This design was run with a modified .lib file in place of the original IHP SG13G2 PDK's. Gate delays, capacitances and power were changed (see the excerpt below), so these are not the results of the original IHP SG13G2. The PDK's .lef, .gds and wire RC files are unchanged.

**src/rtl/deser_feed_arbiter_if.sv**
```systemverilog
// Handshake and serial-link bundle between two byte requesters, the feed
// arbiter and a bit-serial deserializer.
interface deser_feed_arbiter_if;
    logic       req0;
    logic       req1;
    logic [7:0] data0;
    logic [7:0] data1;
    logic       gnt0;
    logic       gnt1;
    logic       done0;
    logic       done1;
    logic       des_status;
    logic       ser_data;
    logic       ser_write;
    logic       busy;

    modport master (
        input  req0, req1, data0, data1, des_status,
        output gnt0, gnt1, done0, done1, ser_data, ser_write, busy
    );

    modport slave (
        output req0, req1, data0, data1, des_status,
        input  gnt0, gnt1, done0, done1, ser_data, ser_write, busy
    );
endinterface

```
**src/rtl/deser_feed_arbiter.sv**
```systemverilog
// Arbitrates two byte requesters and feeds the winner's byte MSB first into a
// deserializer. Define ROUND_ROBIN_EN for round-robin arbitration (default: req0 priority).
module deser_feed_arbiter #(
    parameter int unsigned GAP_CYCLES = 32'd1
) (
    input  logic                  clk_100KHz,
    input  logic                  reset,
    deser_feed_arbiter_if.master  bus
);

    typedef enum logic [1:0] {
        IDLE  = 2'd0,
        SHIFT = 2'd1,
        GAP   = 2'd2,
        DONE  = 2'd3
    } state_t;

    localparam logic [3:0] GAP_LAST = (GAP_CYCLES > 32'd0) ? 4'(GAP_CYCLES - 32'd1) : 4'd0;

    state_t     state_r;
    state_t     state_next;
    logic [7:0] shreg_r;
    logic [7:0] shreg_next;
    logic [2:0] bit_cnt_r;
    logic [2:0] bit_cnt_next;
    logic [3:0] gap_cnt_r;
    logic [3:0] gap_cnt_next;
    logic       owner_r;
    logic       owner_next;
    logic       grant_s;
    logic       win1_s;

    logic       gnt0_r;
    logic       gnt1_r;
    logic       done0_r;
    logic       done1_r;
    logic       ser_data_r;
    logic       ser_write_r;
    logic       busy_r;

`ifdef ROUND_ROBIN_EN
    logic       prio1_r;

    assign win1_s = bus.req1 & (~bus.req0 | prio1_r);

    // Pointer favours the requester that did not win the latest grant
    always_ff @(posedge clk_100KHz) begin
        if (reset) begin
            prio1_r <= 1'b0;
        end else if (grant_s) begin
            prio1_r <= ~win1_s;
        end else begin
            prio1_r <= prio1_r;
        end
    end
`else
    assign win1_s = bus.req1 & ~bus.req0;
`endif

    // State register
    always_ff @(posedge clk_100KHz) begin
        if (reset) begin
            state_r <= IDLE;
        end else begin
            state_r <= state_next;
        end
    end

    // Next-state and datapath update; requests are only looked at in IDLE
    always_comb begin
        state_next   = state_r;
        shreg_next   = shreg_r;
        bit_cnt_next = bit_cnt_r;
        gap_cnt_next = gap_cnt_r;
        owner_next   = owner_r;
        grant_s      = 1'b0;
        case (state_r)
            IDLE: begin
                if (!bus.des_status && (bus.req0 || bus.req1)) begin
                    grant_s      = 1'b1;
                    owner_next   = win1_s;
                    shreg_next   = win1_s ? bus.data1 : bus.data0;
                    bit_cnt_next = 3'd0;
                    gap_cnt_next = 4'd0;
                    state_next   = SHIFT;
                end else begin
                    state_next   = IDLE;
                end
            end
            SHIFT: begin
                shreg_next   = {shreg_r[6:0], 1'b0};
                bit_cnt_next = bit_cnt_r + 3'd1;
                if (bit_cnt_r == 3'd7) begin
                    state_next = DONE;
                end else if (GAP_CYCLES > 32'd0) begin
                    state_next   = GAP;
                    gap_cnt_next = 4'd0;
                end else begin
                    state_next = SHIFT;
                end
            end
            GAP: begin
                if (gap_cnt_r == GAP_LAST) begin
                    state_next   = SHIFT;
                    gap_cnt_next = 4'd0;
                end else begin
                    gap_cnt_next = gap_cnt_r + 4'd1;
                end
            end
            DONE: begin
                state_next = IDLE;
            end
            default: begin
                state_next = IDLE;
            end
        endcase
    end

    // Datapath registers; outputs are decoded from the next state so they line up with it
    always_ff @(posedge clk_100KHz) begin
        if (reset) begin
            shreg_r     <= 8'd0;
            bit_cnt_r   <= 3'd0;
            gap_cnt_r   <= 4'd0;
            owner_r     <= 1'b0;
            gnt0_r      <= 1'b0;
            gnt1_r      <= 1'b0;
            done0_r     <= 1'b0;
            done1_r     <= 1'b0;
            ser_data_r  <= 1'b0;
            ser_write_r <= 1'b0;
            busy_r      <= 1'b0;
        end else begin
            shreg_r     <= shreg_next;
            bit_cnt_r   <= bit_cnt_next;
            gap_cnt_r   <= gap_cnt_next;
            owner_r     <= owner_next;
            gnt0_r      <= grant_s & ~win1_s;
            gnt1_r      <= grant_s & win1_s;
            done0_r     <= (state_next == DONE) & ~owner_next;
            done1_r     <= (state_next == DONE) & owner_next;
            ser_write_r <= (state_next == SHIFT);
            ser_data_r  <= (state_next == SHIFT) & shreg_next[7];
            busy_r      <= (state_next != IDLE);
        end
    end

    assign bus.gnt0      = gnt0_r;
    assign bus.gnt1      = gnt1_r;
    assign bus.done0     = done0_r;
    assign bus.done1     = done1_r;
    assign bus.ser_data  = ser_data_r;
    assign bus.ser_write = ser_write_r;
    assign bus.busy      = busy_r;

endmodule

```
**src/flat_wrapper.sv**
```systemverilog
// flat-port wrapper written by rule: the top's interface ports become plain ports
module deser_feed_arbiter_flat 
#(
    parameter int unsigned GAP_CYCLES = 32'd1
)
  (clk_100KHz, reset, bus_req0, bus_req1, bus_data0, bus_data1, bus_des_status, bus_gnt0, bus_gnt1, bus_done0, bus_done1, bus_ser_data, bus_ser_write, bus_busy);
  deser_feed_arbiter_if bus_i ();
  input  logic clk_100KHz;
  input  logic reset;
  input wire logic [$bits(bus_i.req0)-1:0] bus_req0;
  input wire logic [$bits(bus_i.req1)-1:0] bus_req1;
  input wire logic [$bits(bus_i.data0)-1:0] bus_data0;
  input wire logic [$bits(bus_i.data1)-1:0] bus_data1;
  input wire logic [$bits(bus_i.des_status)-1:0] bus_des_status;
  output wire logic [$bits(bus_i.gnt0)-1:0] bus_gnt0;
  output wire logic [$bits(bus_i.gnt1)-1:0] bus_gnt1;
  output wire logic [$bits(bus_i.done0)-1:0] bus_done0;
  output wire logic [$bits(bus_i.done1)-1:0] bus_done1;
  output wire logic [$bits(bus_i.ser_data)-1:0] bus_ser_data;
  output wire logic [$bits(bus_i.ser_write)-1:0] bus_ser_write;
  output wire logic [$bits(bus_i.busy)-1:0] bus_busy;
  assign bus_i.req0 = bus_req0;
  assign bus_i.req1 = bus_req1;
  assign bus_i.data0 = bus_data0;
  assign bus_i.data1 = bus_data1;
  assign bus_i.des_status = bus_des_status;
  assign bus_gnt0 = bus_i.gnt0;
  assign bus_gnt1 = bus_i.gnt1;
  assign bus_done0 = bus_i.done0;
  assign bus_done1 = bus_i.done1;
  assign bus_ser_data = bus_i.ser_data;
  assign bus_ser_write = bus_i.ser_write;
  assign bus_busy = bus_i.busy;
  deser_feed_arbiter #(.GAP_CYCLES(GAP_CYCLES)) u_core (.clk_100KHz(clk_100KHz), .reset(reset), .bus(bus_i));
endmodule
```
**config.mk**
```make
export PLATFORM = ihp-sg13g2
export DESIGN_NAME = deser_feed_arbiter_flat
export DESIGN_NICKNAME = d
export VERILOG_FILES = /design/src/rtl/deser_feed_arbiter_if.sv /design/src/rtl/deser_feed_arbiter.sv /design/src/flat_wrapper.sv
export SDC_FILE = /design/constraint.sdc
export NUM_CORES = 1
export LEC_CHECK = 0
export ABC_AREA = 1
export BUFFER_PORTS_ARGS = -buffer_cell sg13g2_buf_4
export CORE_UTILIZATION = 41
export DETAILED_ROUTE_END_ITERATION = 10
export GPL_TIMING_DRIVEN = 0
export LIB_FILES = /design/modified/sg13g2_stdcell_typ_1p20V_25C.lib
export PLACE_DENSITY = 0.6
export SLEW_MARGIN = 10
export SYNTH_ARGS = -nofsm -noshare
export SYNTH_HDL_FRONTEND = slang
export SYNTH_SLANG_ARGS = --single-unit
```
**constraint.sdc**
```tcl
create_clock -name clk_100KHz -period 0.8 [get_ports clk_100KHz]
set_clock_uncertainty 0.05 [all_clocks]
set_input_delay 0 -clock clk_100KHz [delete_from_list [all_inputs] [get_ports clk_100KHz]]
set_output_delay 0 -clock clk_100KHz [all_outputs]
set_load 0.01 [all_outputs]
```
**ihp-sg13g2_excerpts/config.mk**
```make
# From ihp-sg13g2/config.mk (excerpt)
# The design's config.mk overrides what is set with ?=.
export DONT_USE_CELLS += \
sg13g2_lgcp_1 \
sg13g2_sighold \
sg13g2_slgcp_1 \
sg13g2_dfrbp_2
export CORE_MARGIN ?= 17.5
export PLACE_DENSITY ?= 0.65
export MIN_ROUTING_LAYER    ?= Metal2
export MAX_ROUTING_LAYER    ?= Metal5
```
**ihp-sg13g2_excerpts/tech.lef**
```lef
# From ihp-sg13g2/lef/sg13g2_tech.lef (excerpt)
LAYER Metal1
  TYPE ROUTING ;
  DIRECTION HORIZONTAL ;
  PITCH 0.42 ;
  WIDTH 0.16 ;
END Metal1
LAYER Metal2
  TYPE ROUTING ;
  DIRECTION VERTICAL ;
  PITCH 0.48 ;
  WIDTH 0.20 ;
END Metal2
LAYER Metal3
  TYPE ROUTING ;
  DIRECTION HORIZONTAL ;
  PITCH 0.42 ;
  WIDTH 0.20 ;
END Metal3
LAYER Metal4
  TYPE ROUTING ;
  DIRECTION VERTICAL ;
  PITCH 0.48 ;
  WIDTH 0.20 ;
END Metal4
LAYER Metal5
  TYPE ROUTING ;
  DIRECTION HORIZONTAL ;
  PITCH 0.42 ;
  WIDTH 0.20 ;
END Metal5
# From ihp-sg13g2/lef/sg13g2_stdcell.lef (excerpt)
SITE CoreSite
  CLASS CORE ;
  SIZE 0.48 BY 3.78 ;
END CoreSite
```
**ihp-sg13g2_excerpts/setRC.tcl**
```tcl
# From ihp-sg13g2/setRC.tcl (excerpt)
# Resistance in kohm and capacitance in pF, per um of wire. Final timing uses extracted values instead.
set_layer_rc -layer Metal2 -resistance 2.53519E-03 -capacitance 1.69121E-04
set_layer_rc -layer Metal3 -resistance 1.54329E-03 -capacitance 1.82832E-04
set_layer_rc -layer Metal4 -resistance 6.31424E-04 -capacitance 1.66454E-04
set_layer_rc -layer Metal5 -resistance 6.84051E-04 -capacitance 8.57431E-05
set_wire_rc -signal -resistance 2.07259E-03 -capacitance 1.73072E-04
set_wire_rc -clock -resistance 2.48603E-03 -capacitance 1.44812E-04
```
**ihp-sg13g2_excerpts/modified/cells.lib**
```liberty
/* modified .lib: these are not the original PDK's values */
/* An excerpt, not the whole library; the values are the modified ones that the flow read. Cells:
   for some kinds of gate, the type with the most instances after synthesis of run 1. Some cells of
   the worst setup path after layout of run 1 are included. Delay tables are given for some arcs of
   that path, cut to the rows and columns near its slews and loads. The other tables are samples,
   cut to their first index points. Everything else is left out. */
/* /design/modified/sg13g2_stdcell_typ_1p20V_25C.lib (modified) */
library (sg13g2_stdcell_typ_1p20V_25C) {
  delay_model : table_lookup;
  capacitive_load_unit (1,pf);
  leakage_power_unit : "1pW";
  time_unit : "1ns";
  voltage_unit : "1V";
  input_threshold_pct_fall : 50;
  input_threshold_pct_rise : 50;
  nom_voltage : 1.2;
  output_threshold_pct_fall : 50;
  output_threshold_pct_rise : 50;
  slew_lower_threshold_pct_fall : 20;
  slew_lower_threshold_pct_rise : 20;
  slew_upper_threshold_pct_fall : 80;
  slew_upper_threshold_pct_rise : 80;
  power_lut_template (POWER_7x7ds1) {
    variable_1 : input_transition_time;
    variable_2 : total_output_net_capacitance;
  }
  lu_table_template (TIMING_DELAY_7x7ds1) {
    variable_1 : input_net_transition;
    variable_2 : total_output_net_capacitance;
  }
  power_lut_template (passive_POWER_7x1ds1) {
    variable_1 : input_transition_time;
  }
  cell (sg13g2_a21oi_1) {
    area : 9.072;
    cell_leakage_power : 154.544;
    pin (Y) {
      direction : "output";
      function : "!((A1*A2)+B1)";
      timing () {
        related_pin : "A1";
        timing_sense : negative_unate;
        timing_type : combinational;
        cell_rise (TIMING_DELAY_7x7ds1) {
          index_1 ("0.0186, 0.0966");
          index_2 ("0.001, 0.0234, 0.039");
          values ( \
            "0.0295534, 0.112583, 0.169304", \
            "0.0457681, 0.133032, 0.19002" \
          );
        }
      }
      internal_power () {
        related_pin : "B1";
        rise_power (POWER_7x7ds1) {
          index_1 ("0.0186, 0.0966, 0.174");
          index_2 ("0.001, 0.0234");
          values ( \
            "0.00143311, 0.00171904", \
            "0.00139512, 0.00156001", \
            "0.00149353, 0.00151109" \
          );
        }
      }
    }
    pin (A1) {
      direction : "input";
      capacitance : 0.002381;
    }
    pin (A2) {
      direction : "input";
      capacitance : 0.0024091;
    }
    pin (B1) {
      direction : "input";
      capacitance : 0.00227385;
    }
  }
  cell (sg13g2_and2_1) {
    area : 9.072;
    cell_leakage_power : 189.902;
    pin (X) {
      direction : "output";
      function : "(A*B)";
      timing () {
        related_pin : "A";
        timing_sense : positive_unate;
        timing_type : combinational;
        cell_rise (TIMING_DELAY_7x7ds1) {
          index_1 ("0.0186, 0.0966");
          index_2 ("0.001, 0.0234, 0.039");
          values ( \
            "0.0384525, 0.0783476, 0.103695", \
            "0.0571226, 0.0975821, 0.122886" \
          );
        }
      }
    }
    pin (A) {
      direction : "input";
      capacitance : 0.00213575;
    }
    pin (B) {
      direction : "input";
      capacitance : 0.00213034;
    }
  }
  cell (sg13g2_buf_1) {
    area : 7.2576;
    cell_leakage_power : 229.459;
    pin (X) {
      direction : "output";
      function : "A";
      timing () {
        related_pin : "A";
        timing_sense : positive_unate;
        timing_type : combinational;
        cell_rise (TIMING_DELAY_7x7ds1) {
          index_1 ("0.0186, 0.0966");
          index_2 ("0.0234, 0.039, 0.0648");
          values ( \
            "0.0738016, 0.10169, 0.147724", \
            "0.0955059, 0.12344, 0.169402" \
          );
        }
      }
    }
    pin (A) {
      direction : "input";
      capacitance : 0.00176544;
    }
  }
  cell (sg13g2_dfrbpq_1) {
    area : 48.9888;
    cell_leakage_power : 913.824;
    pin (Q) {
      direction : "output";
      function : "IQ";
      timing () {
        related_pin : "CLK";
        timing_sense : non_unate;
        timing_type : rising_edge;
        cell_fall (TIMING_DELAY_7x7ds1) {
          index_1 ("0.0186, 0.0966");
          index_2 ("0.001, 0.0234");
          values ( \
            "0.0802282, 0.108741", \
            "0.0997849, 0.128364" \
          );
        }
      }
    }
    pin (CLK) {
      direction : "input";
      capacitance : 0.00235423;
      internal_power () {
        rise_power (passive_POWER_7x1ds1) {
          index_1 ("0.0186, 0.0966, 0.174");
          values ( \
            "0.00927931, 0.00895482, 0.008977" \
          );
        }
      }
    }
    pin (D) {
      direction : "input";
      capacitance : 0.00120668;
    }
    pin (RESET_B) {
      direction : "input";
      capacitance : 0.00432366;
    }
    ff (IQ,IQN) {
      clear : "RESET_B'";
      clocked_on : "CLK";
      next_state : "D";
    }
  }
  cell (sg13g2_dlygate4sd3_1) {
    area : 16.3296;
    pin (X) {
      direction : "output";
      function : "A";
      timing () {
        related_pin : "A";
        timing_sense : positive_unate;
        timing_type : combinational;
        cell_fall (TIMING_DELAY_7x7ds1) {
          index_1 ("0.0186, 0.0966, 0.174");
          index_2 ("0.001, 0.0234, 0.039");
          values ( \
            "0.229715, 0.279713, 0.304977", \
            "0.257328, 0.307311, 0.332243", \
            "0.28046, 0.330483, 0.355788" \
          );
        }
      }
    }
    pin (A) {
      direction : "input";
      capacitance : 0.00117137;
    }
  }
  cell (sg13g2_inv_1) {
    area : 5.4432;
    cell_leakage_power : 69.3035;
    pin (Y) {
      direction : "output";
      function : "!(A)";
      timing () {
        related_pin : "A";
        timing_sense : negative_unate;
        timing_type : combinational;
        cell_rise (TIMING_DELAY_7x7ds1) {
          index_1 ("0.0186, 0.0966");
          index_2 ("0.001, 0.0234");
          values ( \
            "0.0170687, 0.0704644", \
            "0.0330617, 0.105725" \
          );
        }
      }
    }
    pin (A) {
      direction : "input";
      capacitance : 0.00240866;
    }
  }
  cell (sg13g2_nand2_1) {
    area : 7.2576;
    cell_leakage_power : 86.9328;
    pin (Y) {
      direction : "output";
      function : "!(A*B)";
    }
    pin (A) {
      direction : "input";
      capacitance : 0.0024819;
    }
    pin (B) {
      direction : "input";
      capacitance : 0.00256118;
    }
  }
  cell (sg13g2_nand4_1) {
    area : 10.8864;
    pin (Y) {
      direction : "output";
      function : "!(A*B*C*D)";
      timing () {
        related_pin : "A";
        timing_sense : negative_unate;
        timing_type : combinational;
        cell_fall (TIMING_DELAY_7x7ds1) {
          index_1 ("0.0966, 0.174");
          index_2 ("0.001, 0.0234");
          values ( \
            "0.0582987, 0.188651", \
            "0.0711921, 0.211921" \
          );
        }
      }
    }
    pin (A) {
      direction : "input";
      capacitance : 0.00246909;
    }
    pin (B) {
      direction : "input";
      capacitance : 0.00258889;
    }
    pin (C) {
      direction : "input";
      capacitance : 0.002605;
    }
    pin (D) {
      direction : "input";
      capacitance : 0.00257943;
    }
  }
  cell (sg13g2_nor2_1) {
    area : 7.2576;
    cell_leakage_power : 133.507;
    pin (Y) {
      direction : "output";
      function : "!(A+B)";
      timing () {
        related_pin : "B";
        timing_sense : negative_unate;
        timing_type : combinational;
        cell_rise (TIMING_DELAY_7x7ds1) {
          index_1 ("0.0186, 0.0966, 0.174");
          index_2 ("0.001, 0.0234, 0.039");
          values ( \
            "0.0244562, 0.11584, 0.178004", \
            "0.0402396, 0.1402, 0.202433", \
            "0.0487652, 0.16315, 0.226271" \
          );
        }
      }
    }
    pin (A) {
      direction : "input";
      capacitance : 0.00258458;
    }
    pin (B) {
      direction : "input";
      capacitance : 0.0024812;
    }
  }
  cell (sg13g2_nor2_2) {
    area : 10.8864;
    pin (Y) {
      direction : "output";
      function : "!(A+B)";
      timing () {
        related_pin : "A";
        timing_sense : negative_unate;
        timing_type : combinational;
        cell_rise (TIMING_DELAY_7x7ds1) {
          index_1 ("0.0186, 0.0966");
          index_2 ("0.001, 0.0234");
          values ( \
            "0.0271823, 0.0732801", \
            "0.0432824, 0.0944596" \
          );
        }
      }
    }
    pin (A) {
      direction : "input";
      capacitance : 0.00493282;
    }
    pin (B) {
      direction : "input";
      capacitance : 0.00476367;
    }
  }
  cell (sg13g2_o21ai_1) {
    area : 9.072;
    cell_leakage_power : 165.898;
    pin (Y) {
      direction : "output";
      function : "!((A1+A2)*B1)";
      timing () {
        related_pin : "A1";
        timing_sense : negative_unate;
        timing_type : combinational;
        cell_rise (TIMING_DELAY_7x7ds1) {
          index_1 ("0.0186, 0.0966");
          index_2 ("0.001, 0.0234, 0.039");
          values ( \
            "0.0360944, 0.120759, 0.178731", \
            "0.0514881, 0.138257, 0.196383" \
          );
        }
      }
      internal_power () {
        related_pin : "B1";
        rise_power (POWER_7x7ds1) {
          index_1 ("0.0186, 0.0966, 0.174");
          index_2 ("0.001, 0.0234, 0.039");
          values ( \
            "0.00138091, 0.00179967, 0.00179346", \
            "0.00125586, 0.00160722, 0.00163899", \
            "0.00137676, 0.00148926, 0.00160045" \
          );
        }
      }
    }
    pin (A1) {
      direction : "input";
      capacitance : 0.00387728;
    }
    pin (A2) {
      direction : "input";
      capacitance : 0.00384169;
    }
    pin (B1) {
      direction : "input";
      capacitance : 0.00369107;
    }
  }
  cell (sg13g2_tiehi) {
    area : 7.2576;
    cell_leakage_power : 70.8406;
    pin (L_HI) {
      direction : "output";
      function : "1";
    }
  }
}
```
(results with the modified .lib)
Use of the excerpt's cells after synthesis of run 1 --
Cells by type:
- a21oi_1 | count 28, total area 254.0 µm²
- dfrbpq_1 | count 25, total area 1224.7 µm²
- inv_1 | count 17, total area 92.5 µm²
- nand2_1 | count 14, total area 101.6 µm²
- o21ai_1 | count 13, total area 117.9 µm²
- nor2_1 | count 11, total area 79.8 µm²
- nor2_2 | count 5, total area 54.4 µm²
- buf_1 | count 2, total area 14.5 µm²
- nand4_1 | count 1, total area 10.9 µm²
- and2_1 | count 1, total area 9.1 µm²
- tiehi | count 1, total area 7.3 µm²
- types not in the excerpt (9) | count 27, total area 284.6 µm²
- total | count 145, total area 2251.4 µm²

Worst setup path after layout of run 1, arc by arc --
Loads are pin plus wire capacitance. Wire resistance can move a delay away from a plain table lookup.
Launch: kind register to register, clock arrival at the launching flip-flop 0.1135 ns
Arc by arc:
- dfrbpq_1 | timing arc CLK to Q, transitions rise to fall, wire delay to the input 0.0000 ns, input slew 0.0262 ns, fanout 4, load 0.0203 pF, cell delay 0.1065 ns
- nor2_2 | timing arc A to Y, transitions fall to rise, wire delay to the input 0.0003 ns, input slew 0.0365 ns, fanout 2, load 0.0082 pF, cell delay 0.0461 ns
- buf_1 | timing arc A to X, transitions rise to rise, wire delay to the input 0.0000 ns, input slew 0.0362 ns, fanout 8, load 0.0361 pF, cell delay 0.1008 ns
- nand4_1 | timing arc A to Y, transitions rise to fall, wire delay to the input 0.0009 ns, input slew 0.0976 ns, fanout 2, load 0.0055 pF, cell delay 0.0849 ns
- dlygate4sd3_1 | timing arc A to X, transitions fall to fall, wire delay to the input 0.0000 ns, input slew 0.0732 ns, fanout 1, load 0.0030 pF, cell delay 0.2535 ns
- nor2_1 | timing arc B to Y, transitions fall to rise, wire delay to the input 0.0000 ns, input slew 0.0236 ns, fanout 1, load 0.0019 pF, cell delay 0.0290 ns
At the end point: arrival 0.7357 ns, required time 0.8046 ns, slack 0.0689 ns

(results with the modified .lib)
==> impl_metrics.csv, run 1 <==
group,metric,value,unit
outcome,status,"finished clean",
timing,rsz0062_at_grt,"false",
drt,routedWlPerCell,18.6,um
hold_path,min_path_cells,4,
job,drv_cap,0,
timing,relSlewSlack,95.0,%
clocking,post-cts-setup-buffers,0,
synthesis,synth_area,2250,um2
synthesis,synth-seq-area-share,54.4,%
setup_path,worstPathRequired,800,ps
power_and_ir_drop,peakVddDrop,0.00658,V
clocking,htree_levels,2,
global_route,grt_antenna_before_repair,0,
clocking,clock_path_buffers,2,
final_layout,fin_cells,227,
setup_path,endpoint_kind,"register",
final_layout,nNetsFinal,247,
clocking,cts_tree,"done",
synthesis,synth.area.top_cells,"dfrbpq_1 (54%), a21oi_1 (11%), o21ai_1 (5.2%)",
final_layout,drive_gt1_share,18.1,%
setup_path,ff2ff_path_depth,5,
clocking,cts_resized,0,
synthesis,synth_top_flop_cell,"dfrbpq_1",
placed_design,port_buffers,27,
power_and_ir_drop,comb_power_share,13.3,%
setup_path,worstPathBufferInverterCount,2,
synthesis,synthCells,145,
setup_path,crit_family,"buffers and inverters",
timing,fin_crit,731,ps
clocking,cts_root_buffer,"buf_4",
setup_path,cpMaxStageDelayCell,"dlygate4sd3_1",
synthesis,yosys.area.top_type,"dfrbpq_1",
hold_path,holdCritPathClass,"input pin to register",
synthesis,synth-warning-count,1,
floorplanning,ioPinCount,28,
power_and_ir_drop,power.leakage,210,nW
synthesis,synth.most_common_cell,"a21oi_1",
placed_design,hpwl,3290,um
setup_path,startpoint_type,"register",
timing,finalMaxSlewViolations,0,
clocking,cts_hold_buf,17,
synthesis,synth_top_area_share,54.4,%
placed_design,dp_cells,202,
power_and_ir_drop,power_frac_seq,65.6,%
timing,timing.fmax,1370,MHz
placed_design,place.gp.congestion,0.484,
floorplanning,die_area,11900,um2
drt,drtIter0Drc,54,
synthesis,yosysUniqueCellTypes,20,
floorplanning,num_rows,19,
power_and_ir_drop,powerDensity,718,nW/um2
floorplanning,taps,0,
synthesis,synth_commonest_cells,"a21oi_1 (28), dfrbpq_1 (25), inv_1 (17)",
final_layout,antennaDiodeCount,0,
drt,vias,1174,
global_route,grt_pass1_wl,7020,um
setup_path,slowest_delay,250,ps
global_route,grt_usage,5.24,%
synthesis,synth.ff_latch_count,25,
drt,drc_errors,0,
power_and_ir_drop,p_int,1.90,mW
global_route,grt_pass1_vias,1195,
timing,worst_pin_slew,124,ps
global_route,grt.overflow.total,0,
setup_path,arrival,740,ps
timing,fin_crit_sh,91.4,%
power_and_ir_drop,switching_power,0.416,mW
drt,ant_nets,0,
drt,drtPass1Iterations,4,
power_and_ir_drop,swShare,18.0,%
drt,via_per_inst,5.17,
floorplanning,die_height,109,um
final_layout,area_growth,43.4,%
clocking,clkSlewWorstSetupHoldPaths,30,ps
timing,finalHoldViolations,0,
global_route,grt_max_degree,9,
clocking,clkLatencyLatePin,120,ps
floorplanning,initial_core_util,42.7,%
setup_path,path_class,"register to register",
floorplanning,die_w,109,um
power_and_ir_drop,clockPowerShare,21.1,%
timing,fanout_violations,0,
clocking,numCtsBuffers,5,
clocking,clock-sinks,25,
drt,routed_wl,4220,um
setup_path,critPathMaxFanout,8,
timing,setup_viol_count_final,0,
setup_path,cp.depth,5,
synthesis,syn_avg_cell_area,15.5,um2
setup_path,crit_chain,"nor2_2, buf_1, nand4_1, dlygate4sd3_1, nor2_1",
floorplanning,core_area,5270,um2
timing,finalSetupTns,0,ps
final_layout,fill_cells,270,
state kept, by name (all words and copies together) (netlist names):
name	count
u_core.bit_cnt_r	3
u_core.bus.busy	1
u_core.bus.done0	1
u_core.bus.done1	1
u_core.bus.gnt0	1
u_core.bus.gnt1	1
u_core.bus.ser_data	1
u_core.bus.ser_write	1
u_core.gap_cnt_r	4
u_core.owner_r	1
u_core.shreg_r	8
u_core.state_r	2
routing by layer:
layer | global-route usage (%) | vias to the layer above | wire (um)
Metal1 | - | 644 | -
Metal4 | 0 | 0 | 56
Metal2 | 14.2 | 510 | 2390
Metal5 | 0 | - | 0
Metal3 | 7.66 | 20 | 1770
metrics by stage:
stage / hold slack [ps] / cell area, um2 / power, mW / util, % / worst slack (ps)
after floorplan: 9.68 / 2430 / 1.66 / - / 302
after global placement: 53.2 / 2820 / 1.77 / 53.4 / 165
after detailed placement: 55.6 / 2860 / 1.79 / 54.2 / 141
after CTS: 23.3 / 3230 / 2.34 / 61.2 / 51.4
after global routing: 43.9 / 3230 / 2.43 / 61.2 / 6.03
final: 30.5 / 3230 / 2.32 / 61.2 / 68.9
tightest hold or removal path: cells and delay by family:
family | cells | cell delay [ps]
AND/OR/NAND/NOR | 2 | 100
buffers and inverters | 1 | 40
AO/OA/AOI/OAI | 1 | 40
layout make-up:
class	count	area (um2)	area share, %
plain buffers	4	47.2	1.46
inverters	17	92.5	2.87
repair buffers	50	713	22.1
clock buffers	5	72.6	2.25
clock inverters	3	16.3	0.506
tie cells	25	181	5.62
flip-flops and latches	25	1220	37.9
multi-input cells	98	880	27.3
cells in the final DEF, fill, tap and decap left out, drive strengths merged:
cell and n:
nor2 16, a22oi 7, dlygate4sd3 17, buf 42, nand2b 1, o21ai 13, and2 1, a21oi 28
nand3 10, dfrbpq 25, inv 20, nand2 15, tiehi 25, nand4 1, nand3b 2, nor2b 4
logic make-up after synthesis:
group                  share of synthesized area [%]
AND/OR/NAND/NOR                                 19.2
other                                          0.322
AO/OA/AOI/OAI                                   19.9
buffers and inverters                           6.21
flip-flops                                      54.4
final timing paths:
path	startpoint	end	slack, ps
min reg2reg	u_core.bit_cnt_r[0]$_SDFFE_PP0P_	u_core.bit_cnt_r[0]$_SDFFE_PP0P_	110
max reg2reg	u_core.state_r[0]$_SDFF_PP0_	u_core.bus.gnt1$_SDFF_PP0_	70
min	bus_data0[7]	u_core.bus.ser_data$_SDFF_PP0_	30
max	u_core.state_r[0]$_SDFF_PP0_	u_core.bus.gnt1$_SDFF_PP0_	70
power groups by stage:
stage	clock network [mW]	logic (mW)	registers, mW
floorplan	0	0.130	1.53
global placement	0	0.244	1.53
detailed placement	0	0.256	1.53
CTS	0.508	0.308	1.52
global route	0.557	0.347	1.52
finish	0.489	0.307	1.52
No activity file was read; power rests on OpenSTA's default activity.
==> run 2, diff against run 1 <==
--- a/config.mk
+++ b/config.mk
@@ -12,6 +12,7 @@
 export GPL_TIMING_DRIVEN = 0
 export LIB_FILES = /design/modified/sg13g2_stdcell_typ_1p20V_25C.lib
 export PLACE_DENSITY = 0.6
+export SETUP_SLACK_MARGIN = 0.1
 export SLEW_MARGIN = 10
 export SYNTH_ARGS = -nofsm -noshare
 export SYNTH_HDL_FRONTEND = slang
(results with the modified .lib)
==> run 2 against run 1 <==
Compared with the run above:
- non-clock buffer count increased by 4
- critical path type is now input pin to register
- highest routed layer unchanged
- critical path depth grew 5
- total power up 0.54%
- utilization rose by 1.1 points
- critical endpoint is now u_core.shreg_r[3]$_SDFFE_PP0P_
- final cell count up 1.8%
- sequential power about the same
- count of clock-buffer cells in the layout is the same
- hold slack gained 1.3 ps
- routed wire length grew 3.9%
- clock power barely moved
- global-route usage is 0.069 points higher
- die area stayed put
==> impl_metrics.csv, run 2 (synthesized netlist as in run 1, its figures left out) <==
group,metric,value,unit
setup_path,worstPathRequired,800,ps
global_route,grt.overflow.total,0,
clocking,clkLatencyLatePin,120,ps
final_layout,top_regs,"u_core.shreg_r (8), u_core.gap_cnt_r (4), u_core.bit_cnt_r (3)",
setup_path,arrival,660,ps
final_layout,drive_gt1_share,20.3,%
global_route,grt_usage,5.31,%
final_layout,largest_reg_flops,8,
global_route,grt_pass1_vias,1194,
power_and_ir_drop,powerDensity,709,nW/um2
floorplanning,initial_core_util,42.7,%
clocking,numCtsBuffers,5,
final_layout,final_cell_mix,"buf_4 (32), a21oi_1 (26), dfrbpq_1 (25), tiehi (25), inv_1 (20)",
clocking,clock_path_buffers,2,
floorplanning,ioPinCount,28,
job,drv_cap,0,
placed_design,hpwl,3290,um
drt,routed_wl,4380,um
setup_path,slowest_delay,220,ps
drt,drtIter0Drc,66,
timing,timing.fmax,1520,MHz
clocking,cts_root_buffer,"buf_4",
timing,fanout_violations,0,
drt,via_per_inst,5.16,
timing,relSlewSlack,95.0,%
global_route,grt_antenna_before_repair,0,
floorplanning,core_area,5270,um2
timing,finalSetupTns,0,ps
global_route,grt_max_degree,9,
power_and_ir_drop,peakVddDrop,0.00551,V
clocking,clkSlewWorstSetupHoldPaths,30,ps
drt,ant_nets,0,
floorplanning,taps,0,
timing,finalHoldViolations,0,
drt,drc_errors,0,
timing,worst_pin_slew,126,ps
outcome,status,"finished clean",
timing,fin_crit,660,ps
drt,vias,1193,
clocking,htree_levels,2,
drt,routedWlPerCell,19.0,um
placed_design,place.gp.congestion,0.484,
placed_design,port_buffers,27,
final_layout,layout.cells.most_common,"buf_4",
timing,fin_crit_sh,82.5,%
clocking,clock-sinks,25,
floorplanning,die_w,109,um
setup_path,critPathMaxFanout,8,
clocking,cts_tree,"done",
power_and_ir_drop,power.leakage,205,nW
power_and_ir_drop,power,2.33,mW
final_layout,area_growth,45.9,%
setup_path,cpMaxStageDelayCell,"dlygate4sd3_1",
drt,drtPass1Iterations,4,
final_layout,nNetsFinal,251,
setup_path,startpoint_type,"input pin",
floorplanning,die_area,11900,um2
setup_path,endpoint_kind,"register",
final_layout,top_register,"u_core.shreg_r",
setup_path,path_class,"input pin to register",
setup_path,crit_chain,"dlygate4sd3_1, buf_4, nor2_1, nor2_2, buf_8, nor2_1, nor2_2, buf_1, o21ai_1, a21oi_1",
timing,holdWs,31.8,ps
timing,finalMaxSlewViolations,0,
floorplanning,num_rows,19,
final_layout,antennaDiodeCount,0,
floorplanning,die_height,109,um
global_route,grt_pass1_wl,7080,um
hold_path,holdCritPathClass,"input pin to register",
timing,rsz0062_at_grt,"false",
timing,setup_viol_count_final,0,
==> run 2: changes by cell type in the layout (fill, tap and decap cells not counted), sizes merged <==
cell	change
dlygate4sd3	+1
buf	+3
==> run 2: through the flow <==
stage / instances / setup slack, ps / utilization (%) / area, um2
finish: 231 / 140 / 62.3 / 3290
global route: 231 / 103 / 62.3 / 3290
detailed placement: 202 / 141 / 54.2 / 2860
global placement: 196 / 165 / 53.4 / 2820
floorplan: 169 / 302 / - / 2430
CTS: 228 / 104 / 61.5 / 3240
==> run 2: cell type report <==
class | count | area (um2)
flip-flops and latches | 25 | 1220
plain buffers | 4 | 47.2
clock buffers | 5 | 72.6
fillers | 277 | 1990
multi-input cells | 98 | 895
tie cells | 25 | 181
clock inverters | 3 | 16.3
inverters | 17 | 92.5
repair buffers | 54 | 757
==> run 2: where the power goes <==
part,internal (mW),total (mW),switching [mW]
clock network,0.242,0.488,0.245
registers,1.50,1.52,0.0217
logic,0.168,0.321,0.153
total,1.91,2.33,0.420
==> run 2: per-layer routing <==
layer	up-vias	routed length [um]	global-route usage [%]	share of wire, %
Metal5	-	0	0	0
Metal1	653	-	-	-
Metal3	20	1790	7.69	41
Metal2	520	2520	14.5	57
Metal4	0	79	0	1.8
==> run 2: critical path: cells and delay by family <==
kind / cells / cell delay (ps)
AO/OA/AOI/OAI: 2 / 80
buffers and inverters: 4 / 440
AND/OR/NAND/NOR: 4 / 140
==> run 2: worst paths after layout <==
kind | to | slack, ps | from | cells past startpoint
worst max register to register | u_core.shreg_r[4]$_SDFFE_PP0P_ | 170 | u_core.state_r[0]$_SDFF_PP0_ | 7
worst min-delay path | u_core.bus.ser_data$_SDFF_PP0_ | 30 | bus_data0[7] | 4
worst max-delay path | u_core.shreg_r[3]$_SDFFE_PP0P_ | 140 | bus_req1 | 10
worst min register to register | u_core.bit_cnt_r[0]$_SDFFE_PP0P_ | 110 | u_core.bit_cnt_r[0]$_SDFFE_PP0P_ | 1
==> run 2: timing repair <==
item / 4_1_cts / 5_1_grt
hold buffers: 18 / 0
setup buffers: 0 / 3
gates resized for setup: 0 / 5
endpoints found under the setup margin: 0 / 17
endpoints found under the hold margin: 15 / 0
==> run 3, diff against run 2 <==
--- a/config.mk
+++ b/config.mk
@@ -5,7 +5,7 @@
 export SDC_FILE = /design/constraint.sdc
 export NUM_CORES = 1
 export LEC_CHECK = 0
-export ABC_AREA = 1
+export ABC_AREA = 0
 export BUFFER_PORTS_ARGS = -buffer_cell sg13g2_buf_4
 export CORE_UTILIZATION = 41
 export DETAILED_ROUTE_END_ITERATION = 10
(results with the modified .lib)
==> run 3 against run 2 <==
Compared with the run above:
- first-iteration DRC count is 6.1% lower
- critical path type unchanged
- worst setup slack got worse by 25 ps
- maximum frequency shrank 3.6%
- largest power group unchanged
- sequential cell count unchanged
- hold slack got worse by 29 ps
- area after synthesis is 4.0% higher
==> impl_metrics.csv, run 3 <==
group,metric,value,unit
floorplanning,taps,0,
final_layout,fin_cells,224,
final_layout,utilization,61.5,%
timing,fin_crit,685,ps
synthesis,synth-warning-count,1,
final_layout,nNetsFinal,244,
final_layout,layout.cells.most_common,"buf_4",
placed_design,hpwl,3680,um
synthesis,synth_xor_area_share,0,%
synthesis,synth_compound_area_share,19.8,%
setup_path,cp_common_cell,"a221oi_1",
final_layout,fill_cells,282,
drt,ant_nets,0,
clocking,cts_tree,"done",
synthesis,yosys.area.top_type,"dfrbpq_1",
clocking,clock-sinks,25,
setup_path,arrival,690,ps
final_layout,antennaDiodeCount,0,
setup_path,startpoint_type,"input pin",
synthesis,synth_area,2340,um2
global_route,grt_max_degree,9,
final_layout,drive_gt1_share,18.3,%
synthesis,synth.most_common_cell,"dfrbpq_1",
synthesis,synth.area.top_cells,"dfrbpq_1 (52%), a221oi_1 (9.9%), a21oi_1 (4.3%)",
synthesis,synth-seq-area-share,52.3,%
synthesis,synth.mux.area_fraction,0,%
timing,relSlewSlack,93.9,%
placed_design,port_buffers,26,
hold_path,hp-start,"bus_data0[0]",
final_layout,largest_reg_flops,8,
setup_path,worstPathBufferInverterCount,3,
drt,via_per_inst,5.45,
final_layout,top_regs,"u_core.shreg_r (8), u_core.gap_cnt_r (4), u_core.bit_cnt_r (3)",
global_route,grt_pass1_vias,1266,
timing,finalMaxSlewViolations,0,
timing,rsz0062_at_grt,"false",
setup_path,cpMaxStageDelayCell,"dlygate4sd3_1",
final_layout,area_growth,41.3,%
timing,fin_crit_sh,85.6,%
setup_path,path_class,"input pin to register",
synthesis,syn_avg_cell_area,16.7,um2
timing,setup_viol_count_final,0,
power_and_ir_drop,peakVddDrop,0.00413,V
synthesis,synth.ff_latch_count,25,
synthesis,synth_comb_area_leader,"simple AND/OR/NAND/NOR gates",
floorplanning,die_height,111,um
timing,finalHoldViolations,0,
synthesis,yosysUniqueCellTypes,24,
setup_path,critPathMaxFanout,4,
job,drv_cap,0,
timing,finalSetupTns,0,ps
setup_path,cp.depth,7,
synthesis,synth_top_area_share,52.3,%
setup_path,slowest_delay,240,ps
final_layout,multiInputGateArea,940,um2
clocking,clock_path_buffers,2,
synthesis,yosys.area_share.simple,20.0,%
floorplanning,ioPinCount,28,
final_layout,regArea,1220,um2
placed_design,place.gp.congestion,0.436,
power_and_ir_drop,powerDensity,704,nW/um2
clocking,htree_levels,2,
setup_path,worstPathRequired,800,ps
global_route,grt.overflow.total,0,
synthesis,synth_top_flop_cell,"dfrbpq_1",
global_route,grt_usage,6.00,%
hold_path,min_path_cells,5,
clocking,clkSlewWorstSetupHoldPaths,30,ps
setup_path,r2r_slack,160,ps
placed_design,dp_slack,136,ps
synthesis,synthCells,140,
setup_path,r2r-start,"u_core.state_r[1]$_SDFF_PP0_",
setup_path,endpoint_kind,"register",
synthesis,synth_commonest_cells,"dfrbpq_1 (25), a221oi_1 (16), inv_1 (14)",
placed_design,dp_cells,196,
timing,fanout_violations,0,
setup_path,crit_path_end,"u_core.shreg_r[5]$_SDFFE_PP0P_",
floorplanning,initial_core_util,43.6,%
setup_path,reg2reg_to,"u_core.gap_cnt_r[3]$_SDFFE_PP0P_",
timing,timing.fmax,1460,MHz
drt,drc_errors,0,
global_route,grt_antenna_before_repair,0,
timing,worst_slack,115,ps
floorplanning,num_rows,19,
clocking,numCtsBuffers,5,
setup_path,crit_chain,"buf_4, dlygate4sd3_1, nand2b_1, nor3_2, buf_1, a221oi_1, a221oi_1",
power_and_ir_drop,power.leakage,210,nW
final_layout,top_register,"u_core.shreg_r",
setup_path,crit_family,"buffers and inverters",
drt,routedWlPerCell,22.3,um
final_layout,final_cell_mix,"buf_4 (31), dfrbpq_1 (25), tiehi (25)",
hold_path,holdCritPathClass,"input pin to register",
drt,drtIter0Drc,62,
global_route,grt_pass1_wl,7980,um
setup_path,worstSetupStartpoint,"bus_req1",
setup_path,ff2ff_path_depth,6,
clocking,clkLatencyLatePin,120,ps
clocking,cts_root_buffer,"buf_4",
drt,routed_wl,5010,um
timing,worst_pin_slew,153,ps
floorplanning,die_area,12200,um2
drt,drtPass1Iterations,4,
floorplanning,die_w,111,um
floorplanning,core_area,5380,um2
drt,vias,1220,
outcome,status,"finished clean",
run 3: cells by family (layout without fill, tap and decap cells):
kind of cell           Yosys count  in the layout
AOI/OAI and AO/OA               41             41
buffers and inverters           22             82
other                            1             25
and+or+nand+nor                 51             51
DFF                             25             25
run 3: per-stage QoR:
| stage | instance area [um2] | total power [mW] | hold WS, ps |
|---|---|---|---|
| after global routing | 3310 | 2.44 | 10.2 |
| after detailed placement | 2940 | 1.79 | 48.5 |
| final | 3310 | 2.33 | 2.75 |
| after global placement | 2890 | 1.78 | 72.3 |
| after floorplan | 2520 | 1.66 | 31.0 |
| after CTS | 3260 | 2.34 | 0.689 |
run 3: how the worst min path moves through the flow:
stage,to,slack [ps]
finish,u_core.shreg_r[0]$_SDFFE_PP0P_,3
global route,u_core.shreg_r[2]$_SDFFE_PP0P_,10
CTS,u_core.shreg_r[0]$_SDFFE_PP0P_,0.7
detailed placement,u_core.shreg_r[6]$_SDFFE_PP0P_,50
global placement,bus_ser_write,70
floorplan,u_core.bus.gnt1$_SDFF_PP0_,30
run 3: worst reg2reg max path, delay by kind of cell, from the launching register on:
kind	cells	stage delay, ps
buffers and inverters	3	210
AO/OA/AOI/OAI	2	170
flip-flops	1	110
AND/OR/NAND/NOR	1	30
run 3: timing repair:
item	4_1_cts	5_1_grt
setup buffers	0	6
hold buffers	14	0
endpoints found under the setup margin	0	9
hold endpoints to repair	11	0
gates resized for setup	0	2
run 3: layout make-up:
cell class	count	area share [%]
Sequential cell	25	37.0
Multi-Input combinational cell	92	28.4
Timing Repair Buffer	52	21.1
Tie cell	25	5.48
Buffer	8	3.07
Inverter	14	2.30
Clock buffer	5	2.19
Clock inverter	3	0.493
run 3: power by group:
part           switching, mW  internal, mW
sequential            0.0189          1.49
clock                  0.255         0.243
combinational          0.151         0.169
run 3: metal layers:
metal | up-vias | global-route usage [%] | wire [um] | part of all wire, %
Metal3 | 30 | 8.71 | 1980 | 40
Metal2 | 535 | 15.8 | 2870 | 57
Metal5 | - | 0 | 0 | 0
Metal4 | 0 | 0.512 | 155 | 3.1
Metal1 | 655 | - | - | -
